This design was run with modified .lib files in place of the original ASAP7 PDK's. Gate delays, capacitances and power were changed (see the excerpt below), so these are not the results of the original ASAP7. The PDK's .lef, .gds and wire RC files are unchanged.

$ cat src/rtl/mem_arb_pkg.sv
// Shared types and widths for the two-port memory arbiter.
// Round-robin policy is selected with MEM_ARB_RR_EN.
package mem_arb_pkg;

  localparam int WORD_W = 32;
  localparam int MASK_W = 4;

  typedef enum logic [1:0] {
    IDLE,
    ISSUE,
    RESP
  } state_e;

  typedef enum logic {
    GNT_I,
    GNT_D
  } gnt_e;

endpackage

$ cat src/rtl/mem_arb_sel.sv
// Two-way grant selector for the memory arbiter.
// MEM_ARB_RR_EN: round-robin on ties, else data wins every tie.
module mem_arb_sel
  import mem_arb_pkg::*;
(
  input  logic i_ireq,
  input  logic i_dreq,
  input  gnt_e i_last,
  output gnt_e o_gnt
);

`ifdef MEM_ARB_RR_EN
  always_comb begin
    o_gnt = GNT_D;
    if (i_ireq && i_dreq) begin
      o_gnt = (i_last == GNT_D) ? GNT_I : GNT_D;
    end else if (i_ireq) begin
      o_gnt = GNT_I;
    end
  end
`else
  logic w_unused_last;
  assign w_unused_last = (i_last == GNT_D);

  always_comb begin
    o_gnt = GNT_D;
    if (i_ireq && !i_dreq) begin
      o_gnt = GNT_I;
    end
  end
`endif

endmodule

$ cat src/rtl/mem_arbiter.sv
// Fetch/LSU arbiter in front of the single-ported core memory.
// MEM_ARB_RR_EN selects round-robin; default is fixed data priority.
`ifndef MEM_SIZE
`define MEM_SIZE 1024
`endif

module mem_arbiter
  import mem_arb_pkg::*;
#(
  parameter int unsigned SIZE = `MEM_SIZE
) (
  input  logic              clk,
  input  logic              rst,
  input  logic              i_req_i,
  input  logic [WORD_W-1:0] i_addr_i,
  output logic              i_ack_o,
  output logic              i_err_o,
  output logic [WORD_W-1:0] i_rdata_o,
  input  logic              d_req_i,
  input  logic [WORD_W-1:0] d_addr_i,
  input  logic [MASK_W-1:0] d_wmask_i,
  input  logic [WORD_W-1:0] d_wdata_i,
  output logic              d_ack_o,
  output logic              d_err_o,
  output logic [WORD_W-1:0] d_rdata_o,
  output logic [WORD_W-1:0] mem_addr_o,
  output logic              mem_rstrb_o,
  output logic [MASK_W-1:0] mem_wmask_o,
  output logic [WORD_W-1:0] mem_wdata_o,
  input  logic [WORD_W-1:0] mem_rdata_i
);

  state_e            r_state;
  state_e            w_next;
  gnt_e              r_gnt;
  gnt_e              w_gnt;
  gnt_e              w_last;
  logic [WORD_W-1:0] r_addr;
  logic [WORD_W-1:0] r_wdata;
  logic [MASK_W-1:0] r_wmask;
  logic [WORD_W-1:0] w_rdata;
  logic              w_any;
  logic              w_take;
  logic              w_err;
  logic              w_ack;

  assign w_any  = i_req_i | d_req_i;
  assign w_take = (r_state == IDLE) && w_any;
  assign w_err  = {r_addr[WORD_W-1:2], 2'b00} >= SIZE;

`ifdef MEM_ARB_RR_EN
  gnt_e r_last;

  always_ff @(posedge clk or posedge rst) begin
    if (rst) begin
      r_last <= GNT_D;
    end else if (w_take) begin
      r_last <= w_gnt;
    end
  end

  assign w_last = r_last;
`else
  assign w_last = GNT_D;
`endif

  mem_arb_sel u_sel (
    .i_ireq (i_req_i),
    .i_dreq (d_req_i),
    .i_last (w_last),
    .o_gnt  (w_gnt)
  );

  always_ff @(posedge clk or posedge rst) begin
    if (rst) begin
      r_state <= IDLE;
    end else begin
      r_state <= w_next;
    end
  end

  // Fetches latch a zero mask so they always take the read path.
  always_ff @(posedge clk or posedge rst) begin
    if (rst) begin
      r_gnt   <= GNT_I;
      r_addr  <= '0;
      r_wmask <= '0;
      r_wdata <= '0;
    end else if (w_take) begin
      r_gnt <= w_gnt;
      if (w_gnt == GNT_D) begin
        r_addr  <= d_addr_i;
        r_wmask <= d_wmask_i;
        r_wdata <= d_wdata_i;
      end else begin
        r_addr  <= i_addr_i;
        r_wmask <= '0;
        r_wdata <= '0;
      end
    end
  end

  always_comb begin
    w_next      = r_state;
    w_ack       = 1'b0;
    mem_rstrb_o = 1'b0;
    mem_wmask_o = '0;
    unique case (r_state)
      IDLE: begin
        if (w_any) w_next = ISSUE;
      end
      ISSUE: begin
        w_next = IDLE;
        if (w_err) begin
          w_ack = 1'b1;
        end else if (|r_wmask) begin
          mem_wmask_o = r_wmask;
          w_ack       = 1'b1;
        end else begin
          mem_rstrb_o = 1'b1;
          w_next      = RESP;
        end
      end
      RESP: begin
        w_next = IDLE;
        w_ack  = 1'b1;
      end
      default: w_next = IDLE;
    endcase
  end

  assign mem_addr_o  = r_addr;
  assign mem_wdata_o = r_wdata;
  assign w_rdata     = (r_state == RESP) ? mem_rdata_i : '0;

  assign i_ack_o   = w_ack && (r_gnt == GNT_I);
  assign i_err_o   = w_ack && w_err && (r_gnt == GNT_I);
  assign i_rdata_o = (r_gnt == GNT_I) ? w_rdata : '0;
  assign d_ack_o   = w_ack && (r_gnt == GNT_D);
  assign d_err_o   = w_ack && w_err && (r_gnt == GNT_D);
  assign d_rdata_o = (r_gnt == GNT_D) ? w_rdata : '0;

endmodule

$ cat config.mk
export PLATFORM = asap7
export DESIGN_NAME = mem_arbiter
export DESIGN_NICKNAME = d
export VERILOG_FILES = /design/src/rtl/mem_arb_pkg.sv /design/src/rtl/mem_arb_sel.sv /design/src/rtl/mem_arbiter.sv
export SDC_FILE = /design/constraint.sdc
export NUM_CORES = 1
export LEC_CHECK = 0
export BUFFER_PORTS_ARGS = -buffer_cell BUFx2_ASAP7_75t_R
export CAP_MARGIN = 10
export CORE_ASPECT_RATIO = 1.1
export CORE_MARGIN = 1.2
export CORE_UTILIZATION = 50
export CORNER = WC
export CTS_CLUSTER_SIZE = 24
export DETAILED_ROUTE_END_ITERATION = 12
export GPL_ROUTABILITY_DRIVEN = 0
export PLACE_DENSITY_LB_ADDON = 0.05
export SYNTH_ARGS = -nofsm -noshare
export SYNTH_HDL_FRONTEND = slang
export SYNTH_SLANG_ARGS = --single-unit
export WC_NLDM_LIB_FILES = /design/modified/asap7sc7p5t_AO_RVT_SS_nldm_211120.lib /design/modified/asap7sc7p5t_INVBUF_RVT_SS_nldm_220122.lib /design/modified/asap7sc7p5t_OA_RVT_SS_nldm_211120.lib /design/modified/asap7sc7p5t_SIMPLE_RVT_SS_nldm_211120.lib /design/modified/asap7sc7p5t_SEQ_RVT_SS_nldm_220123.lib
$ cat constraint.sdc
# times in ps, capacitances in fF
create_clock -name clk -period 595 [get_ports clk]
set_input_delay 29.75 -clock clk [delete_from_list [all_inputs] [get_ports clk]]
set_output_delay 29.75 -clock clk [all_outputs]
set_load 0.5 [all_outputs]
$ cat asap7_excerpts/config.mk
# Excerpt of asap7/config.mk
# The design's config.mk overrides what is set with ?=.
export DONT_USE_CELLS          = *x1p*_ASAP7* *xp*_ASAP7*
export DONT_USE_CELLS          += SDF* ICG*
export IO_PLACER_H             ?= M4
export IO_PLACER_V             ?= M5
export MIN_ROUTING_LAYER       ?= M2
export MIN_CLK_ROUTING_LAYER   ?= M4
export MAX_ROUTING_LAYER       ?= M7
$ cat asap7_excerpts/tech.lef
# Excerpt of asap7/lef/asap7_tech_1x_201209.lef
LAYER M1
  TYPE ROUTING ;
  DIRECTION VERTICAL ;
  PITCH 0.036 ;
  WIDTH 0.018 ;
END M1
LAYER M2
  TYPE ROUTING ;
  DIRECTION HORIZONTAL ;
  WIDTH 0.018 ;
  PITCH 0.045 0.036 ;
END M2
LAYER M3
  TYPE ROUTING ;
  DIRECTION VERTICAL ;
  PITCH 0.036 ;
  WIDTH 0.018 ;
END M3
LAYER M4
  TYPE ROUTING ;
  DIRECTION HORIZONTAL ;
  PITCH 0.048 ;
  WIDTH 0.024 ;
END M4
LAYER M5
  TYPE ROUTING ;
  DIRECTION VERTICAL ;
  PITCH 0.048 ;
  WIDTH 0.024 ;
END M5
LAYER M6
  TYPE ROUTING ;
  DIRECTION HORIZONTAL ;
  PITCH 0.064 ;
  WIDTH 0.032 ;
END M6
LAYER M7
  TYPE ROUTING ;
  DIRECTION VERTICAL ;
  PITCH 0.064 ;
  WIDTH 0.032 ;
  TYPE ROUTING ;
  DIRECTION VERTICAL ;
END M7
# Excerpt of asap7/lef/asap7sc7p5t_28_R_1x_220121a.lef
SITE asap7sc7p5t
  CLASS CORE ;
  SIZE 0.054 BY 0.270 ;
END asap7sc7p5t
$ cat asap7_excerpts/setRC.tcl
# Excerpt of asap7/setRC.tcl
# kohm/um and fF/um, for estimates until the routed wires are extracted.
set_layer_rc -layer M2 -resistance 4.62311E-02 -capacitance 1.84542E-01
set_layer_rc -layer M3 -resistance 3.63251E-02 -capacitance 1.53955E-01
set_layer_rc -layer M4 -resistance 2.03083E-02 -capacitance 1.89434E-01
set_layer_rc -layer M5 -resistance 1.93005E-02 -capacitance 1.71593E-01
set_layer_rc -layer M6 -resistance 1.18619E-02 -capacitance 1.76146E-01
set_layer_rc -layer M7 -resistance 1.25311E-02 -capacitance 1.47030E-01
set_wire_rc -signal -resistance 3.23151E-02 -capacitance 1.73323E-01
set_wire_rc -clock -resistance 5.13971E-02 -capacitance 1.44549E-01
$ cat asap7_excerpts/modified/cells.lib
/* Modified .lib (not the original ASAP7 values) */
/* An excerpt, not the whole library; the values are the modified ones that the flow read. It holds,
   for a selection of cell families, the type with the most instances after synthesis (run 1). Some
   cells of the worst setup path after synthesis (run 1) are included. Some of that path's arcs have
   their delay table, with only the index points near the path's slews and loads. Where several
   tables fit an arc's edges, the slowest sets its delay; tables that set no delay on this path are
   left out. Further tables are examples, with their first few index points only. Units and nominal
   conditions, the same in each file, are given once. Everything else is left out. */
/* /design/modified/asap7sc7p5t_AO_RVT_SS_nldm_211120.lib (modified) */
library (asap7sc7p5t_AO_RVT_SS_nldm_211120) {
  delay_model : table_lookup;
  capacitive_load_unit (1,ff);
  leakage_power_unit : "1pW";
  time_unit : "1ps";
  voltage_unit : "1V";
  input_threshold_pct_fall : 50;
  input_threshold_pct_rise : 50;
  nom_voltage : 0.63;
  output_threshold_pct_fall : 50;
  output_threshold_pct_rise : 50;
  slew_lower_threshold_pct_fall : 10;
  slew_lower_threshold_pct_rise : 10;
  slew_upper_threshold_pct_fall : 90;
  slew_upper_threshold_pct_rise : 90;
  lu_table_template (delay_template_7x7_x1) {
    variable_1 : input_net_transition;
    variable_2 : total_output_net_capacitance;
  }
  power_lut_template (power_template_7x7_x1) {
    variable_1 : input_transition_time;
    variable_2 : total_output_net_capacitance;
  }
  cell (AO32x1_ASAP7_75t_R) {
    area : 0.11664;
    leakage_power () {
      value : 1346.23;
    }
    pin (Y) {
      direction : output;
      function : "(A1 * A2 * A3) + (B1 * B2)";
      timing () {
        related_pin : "B1";
        timing_sense : positive_unate;
        timing_type : combinational;
        when : "(A1 * A2 * !A3 * B2)";
        cell_rise (delay_template_7x7_x1) {
          index_1 ("10, 20, 40");
          index_2 ("0.72, 1.44");
          values ( \
            "37.5683, 44.3654", \
            "41.1087, 47.7744", \
            "48.0848, 54.7419" \
          );
        }
      }
      internal_power () {
        related_pin : "B2";
        when : "(!A1 * !A2 * !A3 * B1)";
        rise_power (power_template_7x7_x1) {
          index_1 ("5, 10, 20");
          index_2 ("0.72, 1.44, 2.88");
          values ( \
            "0.0506781, 0.0522418, 0.0537908", \
            "0.0498142, 0.0514431, 0.0530049", \
            "0.0486399, 0.0500934, 0.0516632" \
          );
        }
      }
    }
    pin (A1) {
      direction : input;
      capacitance : 0.359573;
    }
    pin (A2) {
      direction : input;
      capacitance : 0.294798;
    }
    pin (A3) {
      direction : input;
      capacitance : 0.331989;
    }
    pin (B1) {
      direction : input;
      capacitance : 0.319852;
    }
    pin (B2) {
      direction : input;
      capacitance : 0.287282;
    }
  }
}
/* /design/modified/asap7sc7p5t_INVBUF_RVT_SS_nldm_220122.lib (modified) */
library (asap7sc7p5t_INVBUF_RVT_SS_nldm_211120) {
  lu_table_template (delay_template_7x7_x1) {
    variable_1 : input_net_transition;
    variable_2 : total_output_net_capacitance;
  }
  cell (BUFx2_ASAP7_75t_R) {
    area : 0.0729;
    leakage_power () {
      value : 1961.34;
    }
    pin (Y) {
      direction : output;
      function : "A";
    }
    pin (A) {
      direction : input;
      capacitance : 0.53689;
    }
  }
  cell (BUFx6f_ASAP7_75t_R) {
    area : 0.1458;
    pin (Y) {
      direction : output;
      function : "A";
      timing () {
        related_pin : "A";
        timing_sense : positive_unate;
        timing_type : combinational;
        cell_fall (delay_template_7x7_x1) {
          index_1 ("20, 40, 80");
          index_2 ("2.88, 5.76");
          values ( \
            "28.232, 31.5487", \
            "34.975, 38.3143", \
            "44.9043, 48.4946" \
          );
        }
      }
    }
    pin (A) {
      direction : input;
      capacitance : 1.18639;
    }
  }
  cell (INVx1_ASAP7_75t_R) {
    area : 0.04374;
    leakage_power () {
      value : 360.651;
    }
    pin (Y) {
      direction : output;
      function : "!A";
      timing () {
        related_pin : "A";
        timing_sense : negative_unate;
        timing_type : combinational;
        cell_rise (delay_template_7x7_x1) {
          index_1 ("5, 10, 20");
          index_2 ("0.72, 1.44");
          values ( \
            "7.05458, 10.3825", \
            "8.3109, 11.6618", \
            "10.7991, 14.2204" \
          );
        }
      }
    }
    pin (A) {
      direction : input;
      capacitance : 0.607704;
    }
  }
}
/* /design/modified/asap7sc7p5t_OA_RVT_SS_nldm_211120.lib (modified) */
library (asap7sc7p5t_OA_RVT_SS_nldm_211120) {
  lu_table_template (delay_template_7x7_x1) {
    variable_1 : input_net_transition;
    variable_2 : total_output_net_capacitance;
  }
  cell (OA21x2_ASAP7_75t_R) {
    area : 0.10206;
    leakage_power () {
      value : 2071.41;
    }
    pin (Y) {
      direction : output;
      function : "(A1 * B) + (A2 * B)";
    }
    pin (A1) {
      direction : input;
      capacitance : 0.533525;
    }
    pin (A2) {
      direction : input;
      capacitance : 0.564641;
    }
    pin (B) {
      direction : input;
      capacitance : 0.552872;
    }
  }
  cell (OAI21x1_ASAP7_75t_R) {
    area : 0.11664;
    pin (Y) {
      direction : output;
      function : "(!A1 * !A2) + (!B)";
      timing () {
        related_pin : "B";
        timing_sense : negative_unate;
        timing_type : combinational;
        when : "(!A1 * A2)";
        cell_rise (delay_template_7x7_x1) {
          index_1 ("20, 40");
          index_2 ("1.44, 2.88, 5.76");
          values ( \
            "16.2595, 21.1179, 30.6435", \
            "21.693, 28.1815, 38.1677" \
          );
        }
      }
    }
    pin (A1) {
      direction : input;
      capacitance : 1.06937;
    }
    pin (A2) {
      direction : input;
      capacitance : 0.909342;
    }
    pin (B) {
      direction : input;
      capacitance : 1.21426;
    }
  }
}
/* /design/modified/asap7sc7p5t_SIMPLE_RVT_SS_nldm_211120.lib (modified) */
library (asap7sc7p5t_SIMPLE_RVT_SS_nldm_211120) {
  lu_table_template (delay_template_7x7_x1) {
    variable_1 : input_net_transition;
    variable_2 : total_output_net_capacitance;
  }
  power_lut_template (power_template_7x7_x1) {
    variable_1 : input_transition_time;
    variable_2 : total_output_net_capacitance;
  }
  cell (AND2x2_ASAP7_75t_R) {
    area : 0.08748;
    leakage_power () {
      value : 1106.65;
    }
    pin (Y) {
      direction : output;
      function : "(A * B)";
      internal_power () {
        related_pin : "B";
        rise_power (power_template_7x7_x1) {
          index_1 ("5, 10");
          index_2 ("1.44, 2.88, 5.76");
          values ( \
            "0.102748, 0.107225, 0.111201", \
            "0.101491, 0.105671, 0.109756" \
          );
        }
      }
    }
    pin (A) {
      direction : input;
      capacitance : 0.487771;
    }
    pin (B) {
      direction : input;
      capacitance : 0.534523;
    }
  }
  cell (AND2x4_ASAP7_75t_R) {
    area : 0.1458;
    pin (Y) {
      direction : output;
      function : "(A * B)";
      timing () {
        related_pin : "A";
        timing_sense : positive_unate;
        timing_type : combinational;
        cell_fall (delay_template_7x7_x1) {
          index_1 ("10, 20");
          index_2 ("2.88, 5.76, 11.52");
          values ( \
            "30.8721, 35.6407, 43.7338", \
            "34.4928, 39.2497, 47.3483" \
          );
        }
      }
    }
    pin (A) {
      direction : input;
      capacitance : 1.03857;
    }
    pin (B) {
      direction : input;
      capacitance : 0.997212;
    }
  }
  cell (NAND2x1_ASAP7_75t_R) {
    area : 0.08748;
    leakage_power () {
      value : 887.313;
    }
    pin (Y) {
      direction : output;
      function : "(!A) + (!B)";
      timing () {
        related_pin : "A";
        timing_sense : negative_unate;
        timing_type : combinational;
        cell_rise (delay_template_7x7_x1) {
          index_1 ("5, 10");
          index_2 ("0.72, 1.44, 2.88");
          values ( \
            "8.60483, 11.3333, 16.6753", \
            "9.55001, 12.3019, 17.6661" \
          );
        }
      }
    }
    pin (A) {
      direction : input;
      capacitance : 0.813911;
    }
    pin (B) {
      direction : input;
      capacitance : 0.813511;
    }
  }
  cell (NOR2x1_ASAP7_75t_R) {
    area : 0.08748;
    leakage_power () {
      value : 1203.75;
    }
    pin (Y) {
      direction : output;
      function : "(!A * !B)";
      timing () {
        related_pin : "A";
        timing_sense : negative_unate;
        timing_type : combinational;
        cell_rise (delay_template_7x7_x1) {
          index_1 ("5, 10, 20");
          index_2 ("0.72, 1.44, 2.88");
          values ( \
            "14.5025, 19.3386, 28.9052", \
            "16.1999, 21.0719, 30.6778", \
            "19.1383, 24.0467, 33.7111" \
          );
        }
      }
    }
    pin (A) {
      direction : input;
      capacitance : 0.864989;
    }
    pin (B) {
      direction : input;
      capacitance : 0.879202;
    }
  }
  cell (TIEHIx1_ASAP7_75t_R) {
    area : 0.04374;
    leakage_power () {
      value : 0.733538;
    }
    pin (H) {
      direction : output;
      function : "1";
    }
  }
  cell (XOR2x2_ASAP7_75t_R) {
    area : 0.16038;
    leakage_power () {
      value : 2995.29;
    }
    pin (Y) {
      direction : output;
      function : "(A * !B) + (!A * B)";
      timing () {
        related_pin : "A";
        timing_sense : positive_unate;
        timing_type : combinational;
        when : "!B";
        cell_rise (delay_template_7x7_x1) {
          index_1 ("5, 10, 20");
          index_2 ("1.44, 2.88");
          values ( \
            "19.438, 23.0308", \
            "20.2951, 23.8802", \
            "21.7715, 25.3565" \
          );
        }
      }
    }
    pin (A) {
      direction : input;
      capacitance : 0.626969;
    }
    pin (B) {
      direction : input;
      capacitance : 0.666855;
    }
  }
}
/* /design/modified/asap7sc7p5t_SEQ_RVT_SS_nldm_220123.lib (modified) */
library (asap7sc7p5t_SEQ_RVT_SS_nldm_220123) {
  lu_table_template (delay_template_7x7) {
    variable_1 : input_net_transition;
    variable_2 : total_output_net_capacitance;
  }
  power_lut_template (passive_power_template_7x1) {
    variable_1 : input_transition_time;
  }
  cell (DFFASRHQNx1_ASAP7_75t_R) {
    area : 0.37908;
    leakage_power () {
      value : 2242.46;
    }
    pin (QN) {
      direction : output;
      function : "IQN";
      timing () {
        related_pin : "CLK";
        timing_sense : non_unate;
        timing_type : rising_edge;
        cell_fall (delay_template_7x7) {
          index_1 ("5, 10");
          index_2 ("0.72, 1.44");
          values ( \
            "51.421, 57.407", \
            "52.5935, 58.593" \
          );
        }
      }
    }
    pin (CLK) {
      direction : input;
      capacitance : 0.368885;
      internal_power () {
        when : "(!D * !RESETN * !SETN * !QN)";
        rise_power (passive_power_template_7x1) {
          index_1 ("5, 10");
          values ( \
            "0.191041, 0.189626" \
          );
        }
      }
    }
    pin (D) {
      direction : input;
      capacitance : 0.448639;
    }
    pin (RESETN) {
      direction : input;
      capacitance : 0.598421;
    }
    pin (SETN) {
      direction : input;
      capacitance : 0.872448;
    }
    ff (IQN,IQNN) {
      clear : "!SETN";
      clocked_on : "CLK";
      next_state : "!D";
      preset : "!RESETN";
    }
  }
}
The following results are with the modified .lib, not the original.
# Yosys cells after proc, flatten, opt, wreduce, memory -nomap -nowiden
# Cells that the tools add are included.
dict set report word_totals {
  out_inout_bits 137
  regBits 71
  word_cells 41
}
dict set report classes {
  n_eq_ne 3
  mux 20
  order_cmp 1
  reduce_logical 10
  bitwise_logic 2
}
# operator n
set op_table {}
lappend op_table {{32-bit 2-to-1 mux} 5}
lappend op_table {{32-bit by 11-bit >= comparator with 1-bit output, second input constant} 1}
lappend op_table {{4-bit 2-to-1 mux} 4}
lappend op_table {{1-bit logical AND} 7}
lappend op_table {{1-bit 2-to-1 mux} 6}
lappend op_table {{2-bit 2-to-1 mux} 3}
lappend op_table {{2-bit one-hot mux with 2 select lines} 1}
lappend op_table {{4-bit OR reduction} 1}
lappend op_table {{2-bit by 1-bit equality test with 1-bit output, second input constant} 1}
lappend op_table {{2-bit equality test, second input constant} 1}
lappend op_table {{2-bit logical NOT} 1}
lappend op_table {{2-bit inequality test, second input constant} 1}
lappend op_table {{1-bit one-hot mux with 2 select lines} 1}
lappend op_table {{1-bit logical NOT} 1}
lappend op_table {{1-bit inverter} 1}
lappend op_table {{1-bit OR} 1}

# Longest topological paths before layout
# Gate-level depths: netlist (run 1).
dict set report logic_depth {
  ltp_word 6
  ltp_mapped 7
}

# By module
# Synthesis (run 1) repeated with hierarchy kept, for this count alone.
dict set report hier_totals {
  cells_unflattened 513
  area_unflattened_um2 63.044
}
# module n_inst area_each_um2 cells_per_inst
set modules_own_cells {}
lappend modules_own_cells {mem_arbiter 1 62.840 511}
lappend modules_own_cells {mem_arb_sel 1 0.204 2}

# Worst setup path after synthesis (run 1)
# No wires, ideal clock.
dict set report synth_path {
  path_kind {flip-flop to flip-flop}
  from {register r_state[0]}
  to {register r_gnt}
  stages_incl_launch_ff 8
  period_less_slack_ps 293.3
  n_path_buf 4
  setup_slack_ps 301.7
  t_arrival_ps 272.2
  cell_sequence {DFFASRHQNx1 -> BUFx6f -> AND2x4 -> OAI21x1 -> BUFx6f -> BUFx4f -> AO32x1 -> BUFx3}
}
dict set report synth_between {
  elab_chain_len 2
}
# item line
set synth_lines {}
lappend synth_lines {{start: declaration} mem_arbiter.sv:33} ;# state_e r_state;
lappend synth_lines {{start signal: assignment} mem_arbiter.sv:78} ;# r_state <= w_next;
lappend synth_lines {{2-bit logical NOT} mem_arbiter.sv:48} ;# assign w_take = (r_state == IDLE) && w_any;
lappend synth_lines {{1-bit logical AND} mem_arbiter.sv:48}
lappend synth_lines {{end signal: assignment} mem_arbiter.sv:90} ;# r_gnt <= w_gnt;
lappend synth_lines {{end: declaration} mem_arbiter.sv:35} ;# gnt_e r_gnt;
# Every way passes these cells.
# A chain may end at the register's enable or synchronous reset.

# Worst setup path after layout (run 1)
dict set report layout_path {
  from {register r_state[1]}
  to {output port i_rdata_o[17]}
}
dict set report layout_between {
  elab_chain_len 3
}
# item line
set layout_lines {}
lappend layout_lines {{2-bit equality test} mem_arbiter.sv:134} ;# assign w_rdata = (r_state == RESP) ? mem_rdata_i : '0;
lappend layout_lines {{32-bit 2-to-1 mux} mem_arbiter.sv:134}
lappend layout_lines {{32-bit 2-to-1 mux} mem_arbiter.sv:138} ;# assign i_rdata_o = (r_gnt == GNT_I) ? w_rdata : '0;
lappend layout_lines {{end: declaration} mem_arbiter.sv:18} ;# output logic [WORD_W-1:0] i_rdata_o,
# Every way passes these cells.

# The excerpt's cells in the synthesized netlist (run 1)
# cell n total_area_um2
set synth_cells_by_type {}
lappend synth_cells_by_type {INVx1 73 3.193}
lappend synth_cells_by_type {DFFASRHQNx1 71 26.915}
lappend synth_cells_by_type {AND2x2 65 5.686}
lappend synth_cells_by_type {BUFx2 48 3.499}
lappend synth_cells_by_type {AO32x1 37 4.316}
lappend synth_cells_by_type {NAND2x1 37 3.237}
lappend synth_cells_by_type {OA21x2 32 3.266}
lappend synth_cells_by_type {NOR2x1 7 0.612}
lappend synth_cells_by_type {BUFx6f 2 0.292}
lappend synth_cells_by_type {XOR2x2 1 0.160}
lappend synth_cells_by_type {AND2x4 1 0.146}
lappend synth_cells_by_type {OAI21x1 1 0.117}
lappend synth_cells_by_type {TIEHIx1 1 0.044}
lappend synth_cells_by_type {{types not in the excerpt (7)} 104 9.462}
lappend synth_cells_by_type {{all cells} 480 60.944}

# Worst setup path after synthesis (run 1), arc by arc
# No wires, ideal clock.
dict set report synth_path_start {
  path_kind {flip-flop to flip-flop}
  launch_clock_arrival_ps 0.0
}
# cell arc edges in_slew_ps load_cap_fF arc_delay_ps out_arrival_ps
set synth_path_arcs {}
lappend synth_path_arcs {DFFASRHQNx1 {CLK to QN} {rise to fall} 0.0 1.19 54.1 54.1}
lappend synth_path_arcs {BUFx6f {A to Y} {fall to fall} 26.5 4.85 32.7 86.8}
lappend synth_path_arcs {AND2x4 {A to Y} {fall to fall} 15.4 4.80 36.0 122.8}
lappend synth_path_arcs {OAI21x1 {B to Y} {fall to rise} 20.1 2.26 19.1 141.9}
lappend synth_path_arcs {BUFx6f {A to Y} {rise to rise} 46.6 5.87 37.3 179.2}
lappend synth_path_arcs {BUFx4f {A to Y} {rise to rise} 20.7 3.20 29.0 208.2}
lappend synth_path_arcs {AO32x1 {B1 to Y} {rise to rise} 17.3 0.62 39.3 247.4}
lappend synth_path_arcs {BUFx3 {A to Y} {rise to rise} 22.2 0.45 24.8 272.2}
dict set report synth_path_end {
  t_arrival_ps 272.2
  t_required_ps 574.0
  setup_slack_ps 301.7
}

The following results are with the modified .lib, not the original.
==> results of run 1 <==
[how the worst max path moves through the flow]
| stage | cells past startpoint | from | end |
|---|---|---|---|
| after global routing | 5 | mem_addr_o[12] | d_ack_o |
| after global placement | 4 | d_req_i | mem_wdata_o[18] |
| after CTS | 5 | mem_addr_o[12] | i_ack_o |
| after detailed placement | 4 | d_req_i | mem_wdata_o[24] |
| after floorplan | 7 | r_state[0] | r_gnt |
| final | 5 | r_state[1] | i_rdata_o[17] |
[registers in the layout, indices dropped and copies added, names as in the netlist]
| register | cells |
|---|---|
| mem_addr_o | 32 |
| mem_wdata_o | 32 |
| r_wmask | 4 |
| r_state | 2 |
| r_gnt | 1 |
[worst max-delay path: cells and delay by family (launching register included)]
family,cells,cell delay (ps)
buffers and inverters,3,147
AND/OR/NAND/NOR,2,104
flip-flops,1,73
[cell families (layout without fill, tap and decap cells)]
family / Yosys count / count (layout)
buffers and inverters: 145 / 404
AO/OA/AOI/OAI: 102 / 102
XOR/XNOR: 1 / 1
AND/OR/NAND/NOR: 160 / 160
flip-flops: 71 / 71
other: 1 / 71
[final cells by class]
| class | count | area (µm²) |
|---|---|---|
| fill | 668 | 33.5 |
| sequential | 71 | 26.9 |
| multi-input combinational | 263 | 25.0 |
| timing repair buffer | 315 | 23.1 |
| inverter | 73 | 3.21 |
| tie | 71 | 3.11 |
| tap | 84 | 2.45 |
| clock buffer | 9 | 0.919 |
| clock inverter | 7 | 0.539 |
[through the flow]
stage,instances,hold slack (ps),utilization,area [µm²]
finish,893,-0.922,0.718,85.3
global route,893,4.27,0.718,85.3
CTS,893,4.36,0.718,85.3
detailed placement,841,69.3,0.683,81.2
global placement,841,70.0,0.683,81.2
floorplan,550,67.7,-,64.0
[synth_stat cells]
| master | instances | area share |
|---|---|---|
| AND3x1 | 36 | 0.052 |
| BUFx6f | 2 | 0.0048 |
| NAND2x1 | 37 | 0.053 |
| OAI21x1 | 1 | 0.0019 |
| AND5x1 | 3 | 0.0057 |
| AND2x4 | 1 | 0.0024 |
| DFFASRHQNx1 | 71 | 0.44 |
| AND2x2 | 65 | 0.093 |
| BUFx3 | 20 | 0.029 |
| TIEHIx1 | 1 | 0.00072 |
| XOR2x2 | 1 | 0.0026 |
| NOR2x1 | 7 | 0.010 |
| BUFx4f | 2 | 0.0038 |
| AND4x1 | 10 | 0.017 |
| AO21x1 | 32 | 0.046 |
| BUFx2 | 48 | 0.057 |
| OA21x2 | 32 | 0.054 |
| AO32x1 | 37 | 0.071 |
| NAND3x1 | 1 | 0.0026 |
| INVx1 | 73 | 0.052 |
[power by group]
group | internal, µW | switching [µW] | total (µW) | leakage (µW)
clock network | 23.1 | 37.4 | 60.6 | 0.0196
logic | 45.7 | 41.3 | 87.6 | 0.649
registers | 105 | 14.0 | 119 | 0.0949
total | 174 | 92.7 | 267 | 0.764
[routing by layer]
| metal | share of wire | track usage | vias to the layer above |
|---|---|---|---|
| M2 | 0.32 | 0.235 | 2798 |
| M3 | 0.47 | 0.218 | 461 |
| M7 | 0 | 0 | - |
| M6 | 0 | 0 | 0 |
| M4 | 0.13 | 0.0537 | 188 |
| M5 | 0.085 | 0.0579 | 0 |
| M1 | - | - | 2116 |
==> results.ini, run 1 <==
[outcome]
status=complete, but fails checks
violations=negative hold slack

[place]
pre_cts_ws_ps=188
io_buffer_count=272
dp_hpwl_mm=1.40

[pwr]
power.total_uw=267
leakage_uw=0.764
power_density_mw_per_mm2=3130
peakVddDrop_uv=2470

[critical_path]
regToRegSetupSlack_ps=177
r2r-start=r_state[0]
path_cells=INVx1 -> AND3x1 -> BUFx2 -> AND2x2 -> BUFx2
r2r_cells=5
critPathArrivalTime_ps=419
start_kind=register
crit_top_cell=BUFx2
worstPathMaxFanout=32
crit_type=register to output pin
cp_slowest_stage_delay_ps=91
slowest_stage=BUFx2
required_ps=565
rr_endpoint=mem_addr_o[15]
cp-end-kind=output pin

[clock_tree]
clock-root-buffer=BUFx4
cts_setup_buffers=0
cts_buffer_depth=2
clock_latency_ps=89
numCtsBuffers=9
cts.clk_slew.worst_paths_ps=35
clock-sinks=71
cts_max_level=3
cts_resized=0
cts.hold.buffers_added=36
tritoncts=done

[timing]
hold_violations=1
fmax_mhz=2230
finalMaxSlewViolations=0
setup_ws_ps=146
min_period_ps=449
setup_viol=0
slew_headroom=0.212
finalCritPeriodShare=0.755
worstMarginPinSlew_ps=252
fin_tns_setup_ps=0
fin_skew_ps=6.72
rsz0062_at_grt=false
whs_ps=-0.922

[routing]
wl_m2_um=562
vias_per_cell=6.23
totalWireLength_mm=1.76
dr_wl_m3_um=822
route.detailed.drc=0
wl_per_cell_um=1.97
firstDrtPassIters=4
route.m4.wl_um=220
routed-via-count=5563
ant_nets=0
first_iter_violations=158

[logic_synthesis]
synth_comb_area_leader=simple AND/OR/NAND/NOR gates
netlist-cell-type-count=20
synthAdderAreaFrac=0
synth_compound_area_frac=0.172
syn_inst=480
yosysWarningCount=1
synth-simple-area-share=0.236
avgSynthCellArea_um2=0.127
synth-seq-cells=71
yosysSeqAreaShare=0.442
synth_xor_area_frac=0.00263
synthesis.area_um2=60.9

[finish]
layout_commonest_cell=BUFx2
n_antenna_cell=0
finalNetCount=940
drive_above_1_share=0.533
final_cell_mix=313 x BUFx2, 72 x INVx1, 71 x DFFASRHQNx1, 71 x TIEHIx1, 65 x AND2x2
area_growth_pct=39.9

[global_routing]
grt_overflow_total=0
grt_max_degree=50
grt_pass1_vias=5417
grt_pass1_wl_mm=2.68
grt_use_total=0.114

[min_path]
min_path_type=input port to asynchronous set/reset pin

[die]
dieArea_um2=181
die_x_um=12.9
fp.dieH_um=14.0
ios=273
rows=42
core_um2=119
start_util=0.513

[run]
drv_cap=0

Note: power is estimated with default switching activity, not from simulation.
==> inputs of run 2 (changes only) <==
Settings changed: CORE_UTILIZATION 50 to 42.
Clock period 595 ps to 410 ps, I/O delays scaled along.
The following results are with the modified .lib, not the original.
==> results.ini, run 2 (same netlist as run 1, synthesis figures left out) <==
[finish]
filler_cell_count=824  ; +23%
layout_commonest_cell=BUFx2
seq_area_um2=26.9  ; unchanged
area_growth_pct=46.3
n_antenna_cell=0  ; unchanged
final_area_um2=89.2  ; +4.6%
drive_above_1_share=0.560  ; +0.0275
final_cell_mix=356 x BUFx2, 72 x INVx1, 71 x DFFASRHQNx1, 71 x TIEHIx1, 65 x AND2x2
finalNetCount=989  ; +5.2%
multi_input_area_um2=25.2  ; +0.76%

[outcome]
status=finished clean

[die]
rows=46  ; +9.5%
start_util=0.431  ; -0.0823
core_um2=142  ; +19%
die_x_um=13.9  ; +7.4%
ios=273  ; unchanged
dieArea_um2=209  ; +16%
fp.dieH_um=15.0  ; +7.5%

[min_path]
min_path_type=input port to asynchronous set/reset pin

[pwr]
intPower_uw=263  ; +51%
leakage_uw=0.821  ; +7.5%
pwr-share-clk=0.210  ; -0.017
power.total_uw=392  ; +47%
power_density_mw_per_mm2=4400  ; +40%
peakVddDrop_uv=1420  ; -43%
combPwrFrac=0.355  ; +0.027
p_seq_frac=0.435  ; -0.010
swShare=0.327  ; -0.0198
p_sw_uw=128  ; +38%

[timing]
finalMaxSlewViolations=0  ; unchanged
fin_skew_ps=4.64  ; -2.08 ps
fin_tns_setup_ps=0  ; unchanged
setup_ws_ps=2.03  ; -144 ps
worstMarginPinSlew_ps=171  ; -81.0 ps
slew_headroom=0.465  ; +0.253
min_period_ps=408
setup_viol=0  ; unchanged
hold_violations=0  ; -1
fmax_mhz=2450
finalCritPeriodShare=0.995
whs_ps=1.72  ; +2.64 ps
rsz0062_at_grt=true

[routing]
ant_nets=0  ; unchanged
vias_per_cell=6.08  ; -2.4%
routed-via-count=5755  ; +3.5%
totalWireLength_mm=1.80  ; +2.6%
firstDrtPassIters=4  ; unchanged
route.detailed.drc=0  ; unchanged
first_iter_violations=167  ; +5.7%
wl_per_cell_um=1.90  ; -3.3%

[clock_tree]
cts_max_level=3  ; unchanged
clock-sinks=71  ; unchanged
clock-root-buffer=BUFx4
numCtsBuffers=9  ; unchanged
tritoncts=done
clock_latency_ps=87  ; -2 ps
cts_buffer_depth=2  ; unchanged
cts.clk_slew.worst_paths_ps=28  ; -6 ps

[global_routing]
grt_pass1_vias=5399  ; -0.33%
grt_overflow_total=0  ; unchanged
grt_pass1_wl_mm=2.69  ; +0.49%
grt_max_degree=65  ; +30%
grt_use_total=0.0996  ; -0.0148

[run]
drv_cap=0  ; unchanged

[critical_path]
required_ps=390  ; -176 ps
critPathArrivalTime_ps=387  ; -32 ps
crit_type=register to output pin
r2r-start=r_state[0]
cp_slowest_stage_delay_ps=68  ; -23 ps
start_kind=register
slowest_stage=DFFASRHQNx1
cp-end-kind=output pin
startpoint=mem_addr_o[25]
rr_endpoint=mem_addr_o[3]
worstPathMaxFanout=4  ; -88%
r2r_cells=4  ; -1
regToRegSetupSlack_ps=86  ; -91 ps
path_cells=AND4x1 -> AND5x1 -> AND5x2 -> NOR2x1 -> BUFx3

[place]
dpl_cell_area_um2=81.6  ; +0.50%
io_buffer_count=272  ; unchanged
dp_hpwl_mm=1.39  ; -0.12%
pre_cts_ws_ps=64.8  ; -123 ps

[run 2: changes by cell type in the layout (fill, tap and decap cells not counted), sizes merged]
cell / delta
BUF: +51
INV: -5
[run 2: routing by layer]
layer | global-route usage | vias to the layer above | routed length [µm]
M1 | - | 2211 | -
M2 | 0.201 | 2986 | 623
M3 | 0.197 | 441 | 841
M4 | 0.0547 | 117 | 238
M5 | 0.0364 | 0 | 97
M6 | 0 | 0 | 0
M7 | 0 | - | 0
[run 2: area by class of cell]
cell class	instances	area share
inverters	73	0.0360
tie cells	71	0.0348
flip-flops and latches	71	0.302
clock inverters	2	0.00131
repair buffers	364	0.300
clock buffers	11	0.0131
multi-input cells	263	0.283
well taps	92	0.0301
[run 2: metrics by stage]
step | utilization | instances
6_report | 0.630 | 947
5_1_grt | 0.630 | 947
4_1_cts | 0.617 | 922
3_5_place_dp | 0.577 | 851
3_3_place_gp | 0.577 | 851
2_1_floorplan | - | 550
[run 2: worst max-delay path, delay by kind of cell, from the launching register on]
family,cells,cell delay (ps)
simple gates,4,201
flops,1,68
buf+inv,1,31
[run 2: how the worst max path moves through the flow]
stage,slack (ps),to,cells after the start
floorplan,117,r_gnt,7
global placement,67,d_ack_o,5
detailed placement,65,d_ack_o,5
CTS,0.5,d_ack_o,5
global route,-12,d_ack_o,5
finish,2,d_ack_o,5
[run 2: repair_timing]
action / in CTS / in global routing
endpoints found under the hold margin: 68 / 17
resized for setup: 1 / 5
setup buffers: 4 / 8
hold buffers: 54 / 17
gates cloned: 0 / 0
pin swaps: 3 / 5
setup endpoints to repair: 2 / 29
[run 2: power by group through the flow]
stage               registers (µW)  clock network [µW]  logic, µW
floorplan                      172                   0       85.8
global placement               174                   0        122
detailed placement             175                   0        123
CTS                            172                84.3        133
global route                   172                88.7        149
finish                         171                82.4        139
==> inputs of run 3 (changes only) <==
Settings changed: PLACE_DENSITY from default to 0.76, PLACE_DENSITY_LB_ADDON 0.05 to default.
The following results are with the modified .lib, not the original.
==> results.ini, run 3 (same netlist as run 1, synthesis figures left out) <==
[die]
core_um2=142  ; unchanged
dieArea_um2=209  ; unchanged
start_util=0.431  ; unchanged
die_x_um=13.9  ; unchanged
fp.dieH_um=15.0  ; unchanged
ios=273  ; unchanged
rows=46  ; unchanged

[critical_path]
required_ps=390  ; about the same
crit_end=d_ack_o
crit_type=register to output pin
startpoint=mem_addr_o[30]
r2r-start=r_state[0]
rr_endpoint=mem_addr_o[22]
worstPathMaxFanout=4  ; unchanged
start_kind=register
r2r_cells=4  ; unchanged
cp-end-kind=output pin
regToRegSetupSlack_ps=56  ; -30 ps
critPathArrivalTime_ps=378  ; -9 ps

[clock_tree]
cts.clk_slew.worst_paths_ps=31  ; +2 ps
clock_latency_ps=87  ; about the same
clock-root-buffer=BUFx4
cts_max_level=3  ; unchanged
numCtsBuffers=9  ; unchanged
tritoncts=done
cts_buffer_depth=2  ; unchanged
clock-sinks=71  ; unchanged

[timing]
fin_skew_ps=6.24  ; +1.60 ps
finalCritPeriodShare=0.973  ; -0.0222
slew_headroom=0.474  ; +0.00892
finalMaxSlewViolations=0  ; unchanged
hold_violations=0  ; unchanged
min_period_ps=399  ; -9.09 ps
worstMarginPinSlew_ps=168  ; -2.85 ps
rsz0062_at_grt=true
fmax_mhz=2510  ; +2.3%
setup_ws_ps=11.1  ; +9.09 ps
setup_viol=0  ; unchanged
fin_tns_setup_ps=0  ; unchanged

[place]
dpl_cell_area_um2=81.6  ; about the same
io_buffer_count=272  ; unchanged
pre_cts_ws_ps=63.3  ; -1.45 ps
dp.cells=850  ; -0.12%
dp_hpwl_mm=1.37  ; -1.6%

[pwr]
power_density_mw_per_mm2=4500  ; +2.2%
peakVddDrop_uv=1710  ; +20%
leakage_uw=0.816  ; -0.56%
intPower_uw=270  ; +2.7%
combPwrFrac=0.351  ; -0.004
pwr-share-clk=0.223  ; +0.013
p_sw_uw=128  ; -0.57%
p_seq_frac=0.426  ; -0.009
swShare=0.320  ; -0.00712

[finish]
fin_cells=937  ; -1.1%
finalNetCount=978  ; -1.1%
final_cell_mix=346 x BUFx2, 72 x INVx1, 71 x DFFASRHQNx1, 71 x TIEHIx1, 65 x AND2x2
layout_commonest_cell=BUFx2
n_antenna_cell=0  ; unchanged
final_area_um2=88.7  ; -0.59%
final_util=0.627  ; -0.00371
area_growth_pct=45.5
drive_above_1_share=0.555  ; -0.00520

[routing]
first_iter_violations=225  ; +35%
firstDrtPassIters=4  ; unchanged
route.detailed.drc=0  ; unchanged
ant_nets=0  ; unchanged
wl_per_cell_um=1.89  ; -0.50%
totalWireLength_mm=1.77  ; -1.6%
vias_per_cell=6.02  ; -0.90%
routed-via-count=5643  ; -1.9%

[global_routing]
grt_pass1_wl_mm=2.67  ; -0.74%
grt_pass1_vias=5408  ; +0.17%
grt_max_degree=53  ; -18%
grt_use_total=0.0982  ; -0.00135
grt_overflow_total=0  ; unchanged

[outcome]
status=finished clean

[min_path]
min_path_type=input port to asynchronous set/reset pin

[run]
drv_cap=0  ; unchanged

[run 3: area by class of cell]
type	instances	area, µm²
Clock buffer	13	1.41
Sequential cell	71	26.9
Fill cell	751	52.9
Timing Repair Buffer	353	26.1
Tie cell	71	3.11
Inverter	73	3.21
Clock inverter	1	0.0583
Tap cell	92	2.68
Multi-Input combinational cell	263	25.2
[run 3: routing by layer]
metal | part of all wire | wire, µm | GRT usage | vias up
M2 | 0.36 | 642 | 0.207 | 2933
M5 | 0.047 | 84 | 0.0319 | 0
M6 | 0 | 0 | 0 | 0
M3 | 0.44 | 782 | 0.184 | 428
M1 | - | - | - | 2190
M4 | 0.15 | 263 | 0.0623 | 92
M7 | 0 | 0 | 0 | -
[run 3: how the worst min path moves through the flow]
| stage | startpoint | to | slack (ps) |
|---|---|---|---|
| floorplan | mem_rdata_i[0] | d_rdata_o[0] | 65 |
| global route | d_wdata_i[25] | mem_wdata_o[25] | 0.03 |
| finish | rst | mem_addr_o[8] | 2 |
| global placement | d_wdata_i[22] | mem_wdata_o[22] | 68 |
| CTS | d_wdata_i[24] | mem_wdata_o[24] | 0.07 |
| detailed placement | d_wdata_i[0] | mem_wdata_o[0] | 68 |
[run 3: worst max-delay path: stages (launching register included)]
cell and delay (ps):
DFFASRHQNx1 66, AND4x1 49, AND5x1 67, AND5x2 58, NOR2x1 23, BUFx3 29
[run 3: what timing repair did]
action                                  4_1_cts  5_1_grt
hold endpoints to repair                     68       17
pin swaps                                     4        2
endpoints found under the setup margin        2       42
resized for setup                             1        4
setup buffers                                14        1
hold buffers                                 41       17
[run 3: stage by stage]
stage | total power (µW) | hold slack, ps
2_1_floorplan | 258 | 64.7
3_3_place_gp | 296 | 67.6
3_5_place_dp | 298 | 68.0
4_1_cts | 399 | 0.0716
5_1_grt | 417 | 0.0269
6_report | 399 | 2.38
[run 3: power by group through the flow]
stage	Clock, µW	Sequential [µW]	Combinational [µW]
final	88.8	170	140
after global routing	96.2	171	150
after CTS	90.9	170	138
after detailed placement	0	175	123
after global placement	0	175	121
after floorplan	0	172	85.8
